===== src/rtl/alu32_seqmul.sv =====
// 32-bit execute-stage ALU. Seven operations are purely combinational.
// MUL is a shift-add multiplier that retires one multiplier bit per clock.
// A new multiply starts on the first edge that sees aluop=MUL while idle.
// The product is on result after the 33rd edge. There is no busy flag, so
// the consumer must wait out that latency.
module alu32_seqmul #(
    parameter int WIDTH = 32
) (
    input  logic             clk,
    input  logic             rst,      // asynchronous, active-low
    input  logic [WIDTH-1:0] a,
    input  logic [WIDTH-1:0] b,
    input  logic [2:0]       aluop,
    output logic [WIDTH-1:0] result
);

    localparam logic [2:0] OP_ADD = 3'b000;
    localparam logic [2:0] OP_SUB = 3'b001;
    localparam logic [2:0] OP_MUL = 3'b010;
    localparam logic [2:0] OP_XOR = 3'b011;
    localparam logic [2:0] OP_AND = 3'b100;
    localparam logic [2:0] OP_OR  = 3'b101;
    localparam logic [2:0] OP_SLT = 3'b110;
    localparam logic [2:0] OP_NOR = 3'b111;

    localparam logic [1:0] S_IDLE = 2'd0;
    localparam logic [1:0] S_RUN  = 2'd1;
    localparam logic [1:0] S_DONE = 2'd2;

    // When cnt_q equals this value, the current RUN edge performs the 32nd
    // iteration.
    localparam logic [5:0] LAST_ITER = 6'd31;

    logic [1:0]       state_q, state_d;
    logic [WIDTH-1:0] ma_q, ma_d;   // shifted multiplicand
    logic [WIDTH-1:0] mb_q, mb_d;   // shifted multiplier
    logic [WIDTH-1:0] p_q, p_d;     // running product
    logic [5:0]       cnt_q, cnt_d;
    logic [WIDTH-1:0] la_q, la_d;   // operands captured at start
    logic [WIDTH-1:0] lb_q, lb_d;

    logic is_mul;
    assign is_mul = (aluop == OP_MUL);

    // Multiplier sequencing: load on start, then one shift-add per edge.
    // Only the low WIDTH bits of the unsigned product are kept. These bits
    // equal the signed product modulo 2^WIDTH, so no sign fix-up is needed.
    always_comb begin
        state_d = state_q;
        ma_d    = ma_q;
        mb_d    = mb_q;
        p_d     = p_q;
        cnt_d   = cnt_q;
        la_d    = la_q;
        lb_d    = lb_q;
        case (state_q)
            S_IDLE: begin
                if (is_mul) begin
                    ma_d    = a;
                    mb_d    = b;
                    la_d    = a;
                    lb_d    = b;
                    p_d     = '0;
                    cnt_d   = '0;
                    state_d = S_RUN;
                end
            end
            S_RUN: begin
                if (!is_mul) begin
                    // Abort: the partial product is left visible in P.
                    state_d = S_IDLE;
                end else begin
                    if (mb_q[0]) begin
                        p_d = p_q + ma_q;
                    end
                    ma_d  = ma_q << 1;
                    mb_d  = mb_q >> 1;
                    cnt_d = cnt_q + 6'd1;
                    if (cnt_q == LAST_ITER) begin
                        state_d = S_DONE;
                    end
                end
            end
            S_DONE: begin
                // Hold P until the request changes. The next MUL edge then
                // starts a new multiply.
                if (!is_mul || (a != la_q) || (b != lb_q)) begin
                    state_d = S_IDLE;
                end
            end
            default: begin
                state_d = S_IDLE;
            end
        endcase
    end

    // Multiplier state registers, cleared immediately by reset.
    always_ff @(posedge clk or negedge rst) begin
        if (!rst) begin
            state_q <= S_IDLE;
            ma_q    <= '0;
            mb_q    <= '0;
            p_q     <= '0;
            cnt_q   <= '0;
            la_q    <= '0;
            lb_q    <= '0;
        end else begin
            state_q <= state_d;
            ma_q    <= ma_d;
            mb_q    <= mb_d;
            p_q     <= p_d;
            cnt_q   <= cnt_d;
            la_q    <= la_d;
            lb_q    <= lb_d;
        end
    end

    // Result mux. Every path except MUL is combinational. MUL shows P,
    // including the partial values while the multiply is still running.
    always_comb begin
        result = '0;
        case (aluop)
            OP_ADD: result = a + b;
            OP_SUB: result = a - b;
            OP_MUL: result = p_q;
            OP_XOR: result = a ^ b;
            OP_AND: result = a & b;
            OP_OR:  result = a | b;
            OP_SLT: result = {{(WIDTH-1){1'b0}}, ($signed(a) < $signed(b))};
            OP_NOR: result = ~(a | b);
            default: result = '0;
        endcase
    end

endmodule


===== config.mk =====
export PLATFORM = ihp-sg13g2
export DESIGN_NAME = alu32_seqmul
export DESIGN_NICKNAME = d
export VERILOG_FILES = /design/src/rtl/alu32_seqmul.sv
export SDC_FILE = /design/constraint.sdc
export NUM_CORES = 1
export LEC_CHECK = 0
export CORE_UTILIZATION = 44
export DETAILED_ROUTE_END_ITERATION = 10
export DONT_BUFFER_PORTS = 1
export HOLD_SLACK_MARGIN = 0.06
export MAX_ROUTING_LAYER = Metal4
export PLACE_DENSITY = 0.71
export SYNTH_ARGS = -nofsm -noshare
export SYNTH_HDL_FRONTEND = slang
export SYNTH_SLANG_ARGS = --single-unit

===== constraint.sdc =====
create_clock -name clk -period 3.3 [get_ports clk]
set_input_delay 0.66 -clock clk [delete_from_list [all_inputs] [get_ports clk]]
set_output_delay 0.66 -clock clk [all_outputs]
set_load 0.01 [all_outputs]

# Word level (Yosys, flattened, before mapping)
# Cells that the tools add are included.
totals:
  ff_bits: 168
  output_inout_bits: 32
  input_bits: 69
  word_cells: 62
op_classes:
  n_eq_ne: 17
  addsub: 4
  n_lt_le_gt_ge: 1
  n_bitwise: 4
  n_reduce_logical: 10
  n_mux: 19
op_table:
  columns: ["cell", "count"]
  rows:
  - ["$pmux 32 s8", 1]
  - ["$mux 32", 7]
  - ["$pmux 32 s2", 3]
  - ["$add 32x32->32", 2]
  - ["$ne 32x32->1", 2]
  - ["$and 32x32->32", 1]
  - ["$lt 32x32->1", 1]
  - ["$not 32->32", 1]
  - ["$or 32x32->32", 1]
  - ["$sub 32x32->32", 1]
  - ["$xor 32x32->32", 1]
  - ["$eq 3x3->1 const B", 4]
  - ["$mux 6", 2]
  - ["$pmux 6 s2", 1]
  - ["$mux 2", 4]
  - ["$ne 2x2->1 const B", 4]
  - ["$add 6x1->6 const B", 1]
  - ["$eq 3x2->1 const B", 2]
  - ["$eq 6x5->1 const B", 1]
  - ["$pmux 2 s3", 1]
  - ["$reduce_and 3->1", 2]
  - ["$reduce_and 4->1", 1]
  - ["$eq 3x1->1 const B", 1]
  - ["$logic_not 3->1", 1]
  - ["8 further kinds", 9]

# Longest topological paths before layout
# Gate-level depths: netlist of run 1.
depth:
  depth_word: 6
  mapped_depth: 19
  depth_no_buf: 14

# Least setup slack after synthesis of run 1
# Ideal clock, no wire load.
synth_timing:
  path_type: "input-to-output"
  from: "input port a[10]"
  to: "output port result[31]"
  t_arrival_ns: 2.591
  slack_ns: 0.049
  n_path_buf: 3
  required_time_ns: 2.640
  stages: 17
  cell_sequence: "buf_2 > buf_4 > nor2b_1 > a221oi_1 > nor2_1 > a221oi_1 > a21o_1 > o21ai_1 > a22oi_1 > buf_8 > or4_2 > nand4_1 > a221oi_1 > a21oi_1 > nor2_2 > mux2_1 > o21ai_1"
synth_between:
  elab_chain_cells: 2
  elab_cells_between_ends: 3
synth_lines:
  columns: ["element", "line", "source"]
  rows:
  - ["start: declaration", "11", "input logic [WIDTH-1:0] a,"]
  - ["$sub 32x32->32 / $add 32x32->32 (equally long branches)", "124, 123", null]
  - ["$pmux 32 s8 (*)", "122", "case (aluop)"]
  - ["end: declaration", "14", "output logic [WIDTH-1:0] result"]
# Mark *: on every way between the ends. The rest lies on a longest branch, timed or not.

# Worst setup path in the final report of run 1
layout_timing:
  from: "input port b[0]"
  to: "output port result[31]"
layout_between:
  elab_chain_cells: 2
  elab_cells_between_ends: 3
layout_lines:
  columns: ["element", "line", "source"]
  rows:
  - ["start: declaration", "12", "input logic [WIDTH-1:0] b,"]
  - ["$sub 32x32->32 / $add 32x32->32 (equally long branches)", "124, 123", null]
  - ["$pmux 32 s8 (*)", "122", null]
# Marked as above.

==> impl_results.md, run 1 <==
- Top area cells in the synthesized netlist: dfrbpq_1 31%, nor2_1 8.0%, o21ai_1 7.3%
- Hold_sp: cnt_q[4]
- Crit start category: input port
- Clk buf depth: 3
- Most used DFF post-synth: dfrbpq_1
- Clock transition at the registers of the reported paths: 30 ps
- Worst-path cell chain: nor2b_2 > o21ai_1 > a21oi_1 > a221oi_1 > buf_2 > nor4_2 > o21ai_1 > a22oi_1 > or4_2 > nand4_1 > a221oi_1 > buf_2 > a21oi_2 > nor2_2 > mux2_1 > o21ai_1 > buf_2
- Die W: 282 um
- Top cell type by total area after synthesis: dfrbpq_1
- Count of nets after finishing: 2164
- Post-synthesis instance total: 2108
- Actual slew at the worst max-slew pin: 476 ps
- Complex-gate fraction of the synthesized area: 0.228
- Pwr Total: 6.68 mW
- Synth Net Count: 2177
- CP peak stage delay: 190 ps
- Largest family of logic cells by synthesized area: simple AND/OR/NAND/NOR gates
- Buffers added on ports: 0
- DRC: 0
- Final min period: 3470 ps
- CTS tree: built
- Vias in the first global route: 14200
- Vias: 15100
- Initial DRC Count: 1382
- Detailed Routing Iterations Pass 1: 5
- Final wirelength: 69.4 mm
- Count of final setup violators: 9
- Final GP Congestion: 0.630
- Multiplexer share of the synthesized area: 0.0466
- Final worst clock skew: 7.07 ps
- Sequential fraction of the synthesis area: 0.306
- Setup TNS: -806 ps
- Initial antenna violation count: 0
- Share of cells above drive strength 1: 0.0595
- RSZ-0062 raised after global routing: true
- Relative slew slack: 0.810
- Status: finished with violations
- Crit Path Class: input port to primary output
- VDD IR max: 7640 uV
- Die Y: 282 um
- Leak pwr: 2180 nW
- Ant. Diodes: 0
- Via density: 7.20
- CTS Buf Count: 49
- Row count: 65
- Worst r2r src: ma_q[0]
- Detail Route Antenna Nets: 0
- YS warnings: 1
- Final Max Tran Viols: 0
- CP Data Required Time: 2640 ps
- Synth cell types: 38
- Simple-gate portion of the synthesized area: 0.239
- Final period util: 1.05
- DP HPWL: 53.2 mm
- Initial Util: 0.443
- Max Freq: 288 MHz
- First-pass GRT wire length: 103 mm
- Post-Syn Area: 26900 um^2
- Final setup margin: -170 ps
- Pin count of the biggest net entering global routing: 169
- CP max-delay cell: a22oi_1
- Syn Area/Cell: 12.7 um^2
- Synth Register Bits: 168
- Crit path DAT: 2810 ps
- GRT overflow: 0
- Wire length per cell: 33.0 um
- DIE AREA: 79600 um^2
- Max-Cap Viols: 0
- Worst Hold Class: flip-flop to flip-flop
- Top cell type's share of synthesized area: 0.306
- CP Capture Type: primary output
- Total Routing Usage GR: 0.154
- Worst setup path start: b[0]
- Root buf cell: buf_8
- Cell Pwr Density: 239 nW/um^2
- Final Hold Fails: 0
- Crit-path max FO: 13
- I/O Pins: 101
- Xor and xnor fraction of the mapped netlist area: 0.0773
- Tap Count: 0
- Core box area: 60600 um^2
- Clock Sinks: 168
- CTS H-tree lvls: 5
- Layout area overhead: 4.03%
- Clock Latency Late Sink: 380 ps
- Max-fanout violation count: 1
- Failing checks: fanout limit, setup timing
-- state kept, by name, indices dropped and copies added (netlist names) --
name     flops
la_q        32
cnt_q        6
state_q      2
p_q         32
ma_q        32
lb_q        32
mb_q        32
-- cells by family (layout without fill, tap and decap cells) --
group,after synthesis,in the layout
muxes,69,69
DFF,168,168
AOI/OAI and AO/OA,600,600
buffers and inverters,366,359
and+or+nand+nor,762,762
xor gates and xnor gates,143,143
-- per-layer routing --
layer   track usage  vias to the layer above  wire, um  part of all wire
Metal1            -                     7252         -                 -
Metal2        0.277                     7033     32700              0.47
Metal3        0.173                      837     30500              0.44
Metal4      0.00789                        0      6280             0.091
Metal5            -                        -         0                 0
-- final cells by class --
| type | instances | area, um^2 |
|---|---|---|
| inverters | 91 | 508 |
| repair buffers | 211 | 1630 |
| clock inverters | 8 | 43.5 |
| multi-input cells | 1574 | 16000 |
| clock buffers | 49 | 1500 |
| flip-flops and latches | 168 | 8230 |
| fillers | 3689 | 32700 |
-- cell usage after synthesis (23+ instances only) --
cell,instances
nor2b_1,31
buf_1,213
mux2_1,69
inv_1,86
a221oi_1,81
nand3_1,32
nand4_1,25
or2_1,23
xnor2_1,70
and2_1,58
buf_2,40
a22oi_1,47
nor4_1,25
nor2_1,297
xor2_1,73
o21ai_1,217
a21o_1,42
dfrbpq_1,168
nand2_1,143
nor3_1,40
a21oi_1,210
nand2b_1,41
-- where the power goes --
part	total [mW]	switching, mW	internal, mW
clock network	2.18	0.734	1.45
registers	3.33	0.201	3.13
logic	1.17	0.644	0.528
total	6.68	1.58	5.10
-- repair_timing --
action                     CTS  global route
pin swaps                   20            40
hold buffers                 0             0
resized for setup           13            20
setup endpoints to repair   13            17
setup buffers               12            12
-- worst paths after layout --
path / end / slack, ps / cells after the start
min in group asynchronous: ma_q[18] / 450 / 0
min: cnt_q[4] / 300 / 1
max: result[31] / -170 / 17
min reg2reg: cnt_q[4] / 300 / 1
max in group asynchronous: p_q[27] / 2590 / 0
max reg2reg: p_q[30] / 510 / 14
-- metrics by stage --
step / utilization / cells / instance area [um^2] / setup WS [ps] / hold WS, ps
after floorplan: - / 2108 / 26900 / 49.1 / 270
after global placement: 0.430 / 2025 / 26100 / -211 / 282
final: 0.461 / 2101 / 28000 / -170 / 298
after CTS: 0.458 / 2093 / 27800 / -107 / 295
after global routing: 0.461 / 2101 / 28000 / -283 / 306
after detailed placement: 0.430 / 2025 / 26100 / -268 / 288
-- critical path: cells and delay by family --
family	cells	cell delay [ps]
and+or+nand+nor	5	650
buffers and inverters	3	360
AOI/OAI and AO/OA	8	970
muxes	1	170
-- placed cells by master (no fill, tap or decap), types with 2 or more instances in the layout --
cell,Yosys,final
a21oi_1,210,203
nor2_1,297,292
nand3_1,32,32
or3_1,13,13
buf_4,19,3
buf_8,3,35
a21o_2,0,2
nor2b_1,31,27
a22oi_1,47,47
a21o_1,42,40
nand2_1,143,141
nand4_1,25,25
buf_16,0,16
nor3_1,40,34
nor2b_2,1,5
inv_1,86,94
and2_1,58,58
xor2_1,73,73
mux2_1,69,69
nor4_2,2,5
a21oi_2,3,10
and3_1,16,16
a221oi_1,81,81
nand2b_1,41,41
xnor2_1,70,70
o21ai_1,217,217
nor4_1,25,22
buf_2,40,26
or4_1,4,4
dfrbpq_1,168,168
nor3_2,2,8
or2_1,23,23
buf_1,213,180
nor2_2,1,6
nand2_2,1,3
nand3b_1,5,5
inv_2,4,4
Note: power is estimated with default switching activity, not from simulation.
==> run 2: changes to the inputs <==
- CORE_ASPECT_RATIO: unset -> 1.1
==> run 2 against run 1 <==
Register-to-register slack got worse by 20 ps. Final cell count increased by 1.0%. The run still ends with fanout limit, setup timing unresolved. Utilization is 0.39 points higher. Largest power group unchanged. Via count up 3.0%. Sequential power about the same. Power about the same. Critical path type unchanged. Worst setup slack got worse by 64 ps. Highest routed layer unchanged. Sequential share of layout area shrank 0.17 points. Wire length up 2.1%. Fmax fell by 1.8%.
==> impl_results.md, run 2 (synthesis gave the netlist of run 1 again) <==
- Worst r2r src: ma_q[0]
- Reg2Reg Capture Point: p_q[30]
- Crit Path Class: input port to primary output
- Placed cells: 2048 (+1.1%)
- Ant. Diodes: 0 (unchanged)
- Failing checks: fanout limit, setup timing
- Initial Util: 0.444 (+0.00120)
- Actual slew at the worst max-slew pin: 684 ps (+209 ps)
- Detail Route Antenna Nets: 0 (unchanged)
- Flop2flop setup slack: 490 ps (-20 ps)
- Vias in the first global route: 14200 (+0.077%)
- Final Hold Fails: 0 (unchanged)
- VDD IR max: 4430 uV (-42%)
- Final period util: 1.07 (+0.0195)
- Core box area: 60500 um^2 (-0.27%)
- Clock Sinks: 168 (unchanged)
- Crit-path max FO: 13 (unchanged)
- Max-Cap Viols: 0 (unchanged)
- Root buf cell: buf_8
- RSZ-0062 raised after global routing: true
- Initial antenna violation count: 0 (unchanged)
- DIE AREA: 79600 um^2 (about the same)
- Max-fanout violation count: 1 (unchanged)
- CP Data Required Time: 2640 ps (about the same)
- Cell Pwr Density: 238 nW/um^2 (-0.52%)
- Row count: 68 (+4.6%)
- Count of final setup violators: 9 (unchanged)
- Pin count of the biggest net entering global routing: 169 (unchanged)
- CTS H-tree lvls: 5 (unchanged)
- Final Max Tran Viols: 0 (unchanged)
- I/O Pins: 101 (unchanged)
- Total Routing Usage GR: 0.159 (+0.00417)
- CTS Buf Count: 49 (unchanged)
- Pwr Total: 6.68 mW (about the same)
- Hold_sp: mb_q[12]
- DRC: 0 (unchanged)
- Crit start category: input port
- Final worst clock skew: 14.0 ps (+6.90 ps)
- Final setup margin: -234 ps (-64.3 ps)
- Clock Latency Late Sink: 390 ps (about the same)
- Worst Hold Class: flip-flop to flip-flop
- Clock transition at the registers of the reported paths: 30 ps (about the same)
- Detailed Routing Iterations Pass 1: 5 (unchanged)
- Final GP Congestion: 0.647 (+2.6%)
- Buffers added on ports: 0 (unchanged)
- Wire length per cell: 33.4 um (+1.1%)
- Via density: 7.34 (+2.0%)
- Layout area overhead: 4.63%
- Leak pwr: 2170 nW (-0.87%)
- Tap Count: 0 (unchanged)
- Commonest cells after routing, fill and taps aside: 292 x nor2_1, 217 x o21ai_1, 203 x a21oi_1
- WHS Endpoint: mb_q[12]
- Share of cells above drive strength 1: 0.0598 (+0.000354)
- Initial DRC Count: 1458 (+5.5%)
- Status: finished with violations
- Final std cells w/o fill: 2122 (+1.0%)
- Final min period: 3530 ps (+64.3 ps)
- Relative slew slack: 0.727 (-0.0832)
- Die Y: 294 um (+4.3%)
- Die W: 271 um (-4.1%)
- Clk buf depth: 3 (unchanged)
- Reg2Reg Depth: 15 (+1)
- Max Freq: 283 MHz (-1.8%)
- DP HPWL: 53.9 mm (+1.4%)
- Crit path DAT: 2870 ps (+60 ps)
- Most common cell after layout, fill and taps aside: nor2_1
- CTS tree: built
- GRT overflow: 0 (unchanged)
- Count of nets after finishing: 2185 (+0.97%)
- Hold path cells: 2 (+1)
- Final wirelength: 70.9 mm (+2.1%)
- First-pass GRT wire length: 105 mm (+1.9%)
- CP Capture Type: primary output
- Vias: 15600 (+3.0%)
-- run 2: changes by cell type in the layout (fill, tap and decap cells not counted), moves of 4 or more --
cell    before  now
buf_1      180  194
buf_4        3    7
nor3_1      34   38
nor3_2       8    4
-- run 2: worst max path at each step --
| stage | from | end | slack, ps |
|---|---|---|---|
| after floorplan | a[10] | result[31] | 50 |
| after global placement | a[8] | result[29] | -220 |
| after detailed placement | b[0] | result[30] | -210 |
| after CTS | b[0] | result[29] | -180 |
| after global routing | b[0] | result[29] | -380 |
| final | b[0] | result[18] | -230 |
-- run 2: layout make-up --
cell class	count	area (um^2)
multi-input cells	1574	16000
inverters	91	508
fillers	3625	32300
repair buffers	232	1830
flip-flops and latches	168	8230
clock buffers	49	1500
clock inverters	8	43.5
-- run 2: worst max-delay path: stages --
cell,delay (ps)
nor2b_2,80
o21ai_1,140
buf_2,120
a21oi_2,70
a221oi_1,230
buf_1,140
o21ai_1,90
o21ai_1,220
a21o_1,150
nand3_1,90
a21oi_2,140
buf_1,110
nor2_2,40
nor3_2,120
a21oi_2,60
xnor2_1,100
o21ai_1,90
buf_2,130
buf_8,80
-- run 2: through the flow --
| stage | setup TNS, ps | utilization | setup slack, ps | hold slack (ps) | instance area [um^2] |
|---|---|---|---|---|---|
| 2_1_floorplan | 0 | - | 49.1 | 270 | 26900 |
| 3_3_place_gp | -1120 | 0.435 | -216 | 284 | 26300 |
| 3_5_place_dp | -1440 | 0.435 | -207 | 294 | 26300 |
| 4_1_cts | -1200 | 0.461 | -182 | 305 | 27900 |
| 5_1_grt | -3330 | 0.465 | -382 | 316 | 28100 |
| 6_report | -1610 | 0.465 | -234 | 303 | 28100 |
-- run 2: where the power goes --
part / switching, mW / internal [mW]
registers: 0.200 / 3.13
logic: 0.646 / 0.537
clock network: 0.727 / 1.45
-- run 2: repair_timing --
action,4_1_cts,5_1_grt
resized for setup,8,25
pin swaps,13,34
setup endpoints to repair,11,16
hold buffers,0,0
setup buffers,3,18
-- run 2: metal layers --
metal | track usage | wire (um) | vias up
Metal1 | - | - | 7319
Metal2 | 0.288 | 33600 | 7347
Metal3 | 0.173 | 30000 | 914
Metal4 | 0.0110 | 7210 | 0
Metal5 | - | 0 | -
==> run 3: changes to the inputs <==
- CORE_UTILIZATION: 44 -> 30
- PLACE_DENSITY: 0.71 -> 0.54
==> run 3 against run 2 <==
The run still ends with fanout limit, setup timing unresolved. Final cell count rose by 2.3%. Non-clock buffer count grew 35. Hold slack got worse by 16 ps. First-iteration DRC count fell by 22%. Fmax shrank 1.8%. Via count down 3.0%. Highest routed layer unchanged.
==> impl_results.md, run 3 (synthesis gave the netlist of run 1 again) <==
- Share of cells above drive strength 1: 0.0668 (+0.00691)
- Clock Power Share: 0.399 (+0.073)
- Most common cell after layout, fill and taps aside: nor2_1
- I/O Pins: 101 (unchanged)
- Crit path DAT: 2940 ps (+70 ps)
- CTS H-tree lvls: 5 (unchanged)
- Status: finished with violations
- DP HPWL: 57.4 mm (+6.4%)
- Detail Route Antenna Nets: 0 (unchanged)
- Hold buffers post-CTS: 0 (unchanged)
- Placed cells: 2064 (+0.78%)
- Initial Util: 0.305 (-0.140)
- Final setup margin: -299 ps (-64.4 ps)
- Clock transition at the registers of the reported paths: 20 ps (about the same)
- Sw Ratio: 0.226 (-0.00950)
- Crit-path max FO: 12 (-1)
- Metal3 routed WL: 33.4 mm (+11%)
- Final period util: 1.09 (+0.0195)
- Final GP Congestion: 0.635 (-1.9%)
- CP peak stage delay: 210 ps (-20 ps)
- Actual slew at the worst max-slew pin: 389 ps (-296 ps)
- Failing checks: fanout limit, setup timing
- Die Y: 349 um (+19%)
- Final wirelength: 74.8 mm (+5.6%)
- Leak pwr: 3830 nW (+77%)
- Pwr Total: 7.55 mW (+13%)
- CTS Buf Count: 49 (unchanged)
- Crit start category: input port
- Final Hold Fails: 0 (unchanged)
- Final Max Tran Viols: 0 (unchanged)
- Commonest cells after routing, fill and taps aside: 291 x nor2_1, 217 x o21ai_1, 216 x buf_1
- Metal4 Use GR: 0.00403 (-0.00698)
- CP Capture Type: primary output
- Clk buf depth: 3 (unchanged)
- Clock Sinks: 168 (unchanged)
- Most used cell, CP: a221oi_1
- Pint: 5.84 mW (+14%)
- Count of final setup violators: 15 (+6)
- Relative slew slack: 0.845 (+0.118)
- Final min period: 3600 ps (+64.4 ps)
- Core Util, Final: 0.331 (-0.134)
- Seq pwr share: 0.441 (-0.056)
- Max Freq: 278 MHz (-1.8%)
- Vias: 15100 (-3.0%)
- Via density: 6.97 (-5.1%)
- Part of the power in combinational logic: 0.160 (-0.017)
- CP max-delay cell: a221oi_1
- Metal2 Routed Length: 36.6 mm (+8.9%)
- Final std cells w/o fill: 2170 (+2.3%)
- First-pass GRT wire length: 109 mm (+3.7%)
- Vias in the first global route: 14400 (+0.84%)
- Total Routing Usage GR: 0.118 (-0.0402)
- VDD IR max: 7570 uV (+71%)
- GRT overflow: 0 (unchanged)
- CTS tree: built
- CP Data Required Time: 2640 ps (about the same)
- Initial DRC Count: 1139 (-22%)
- DRC: 0 (unchanged)
- Initial antenna violation count: 0 (unchanged)
- Gr busiest metal: Metal2
- Layout area overhead: 8.74%
- Worst-path cell chain: nand2b_1 > a221oi_1 > nor2_2 > buf_4 > a221oi_1 > a21o_1 > o21ai_1 > buf_4 > a22oi_1 > or4_2 > nand4_1 > a221oi_1 > buf_2 > buf_1 > nor3_1 > nor4_1 > a221oi_1 > buf_2
- Global Route Metal2 Usage: 0.210 (-0.0786)
- RSZ-0062 raised after global routing: true
- Metal4 wire length: 4.78 mm (-34%)
- Max-Cap Viols: 0 (unchanged)
- Fill cells: 5867 (+62%)
- Setup TNS: -2000 ps (-382 ps)
- Root buf cell: buf_16
- Net Switching: 1.71 mW (+8.5%)
- Die W: 320 um (+18%)
- Crit Path Class: input port to primary output
- Clock Latency Late Sink: 300 ps (-90 ps)
- Row count: 82 (+21%)
- Final worst clock skew: 7.09 ps (-6.88 ps)
- Cell Pwr Density: 259 nW/um^2 (+8.7%)
- Count of nets after finishing: 2220 (+1.6%)
- Pin count of the biggest net entering global routing: 169 (unchanged)
- DIE AREA: 112000 um^2 (+40%)
- Detailed Routing Iterations Pass 1: 5 (unchanged)
- Tap Count: 0 (unchanged)
- Worst Hold Class: flip-flop to flip-flop
- Metal3 Use GR: 0.136 (-0.0361)
- Wire length per cell: 34.5 um (+3.2%)
- Core box area: 88200 um^2 (+46%)
- Max-fanout violation count: 1 (unchanged)
- Buffers added on ports: 0 (unchanged)
run 3: cell count changes in the layout (fill, tap and decap cells not counted), moves of 2 or more:
| cell | delta |
|---|---|
| antennanp | +13 |
| buf_1 | +22 |
| buf_16 | +33 |
| buf_2 | +13 |
| buf_4 | -3 |
| buf_8 | -30 |
| nor3_1 | -2 |
| nor3_2 | +2 |
run 3: what timing repair did:
item / in CTS / in global routing
gates resized for setup: 21 / 25
pin swaps: 30 / 26
setup buffers: 33 / 10
endpoints found under the setup margin: 12 / 20
run 3: metal layers:
metal,share of wire,vias up
Metal1,-,7384
Metal2,0.49,7106
Metal3,0.45,626
Metal4,0.064,0
Metal5,0,-
run 3: worst max-delay path, delay by kind of cell:
family | cells | cell delay (ps)
AND/OR/NAND/NOR | 6 | 680
buffers and inverters | 5 | 500
AO/OA/AOI/OAI | 7 | 1090
run 3: power groups by stage:
stage / Combinational (mW) / Clock [mW] / Sequential (mW)
detailed placement: 1.16 / 0 / 3.34
finish: 1.21 / 3.01 / 3.33
global placement: 1.14 / 0 / 3.34
CTS: 1.19 / 3.02 / 3.33
floorplan: 1.02 / 0 / 3.22
global route: 1.33 / 3.12 / 3.36
run 3: cell type report:
class / instances / area, um^2 / area share
Timing Repair Buffer: 267 / 2140 / 0.0732
Multi-Input combinational cell: 1574 / 16000 / 0.548
Sequential cell: 168 / 8230 / 0.282
Antenna cell: 13 / 70.8 / 0.00242
Clock inverter: 8 / 43.5 / 0.00149
Clock buffer: 49 / 2220 / 0.0761
Inverter: 91 / 510 / 0.0174
run 3: worst paths after layout:
path / cells after the start / slack [ps] / to / from
max: 18 / -300 / result[30] / a[10]
min: 1 / 290 / cnt_q[3] / cnt_q[3]
max reg2reg: 14 / 620 / p_q[30] / ma_q[0]
min reg2reg: 1 / 290 / cnt_q[3] / cnt_q[3]
max in group asynchronous: 0 / 2580 / lb_q[29] / rst
min in group asynchronous: 0 / 470 / lb_q[9] / rst
run 3: stage by stage:
step | instance area [um^2] | hold WS (ps) | setup slack (ps)
final | 29200 | 288 | -299
after global placement | 26400 | 286 | -235
after detailed placement | 26400 | 287 | -278
after global routing | 29100 | 310 | -417
after floorplan | 26900 | 270 | 49.1
after CTS | 29000 | 292 | -214
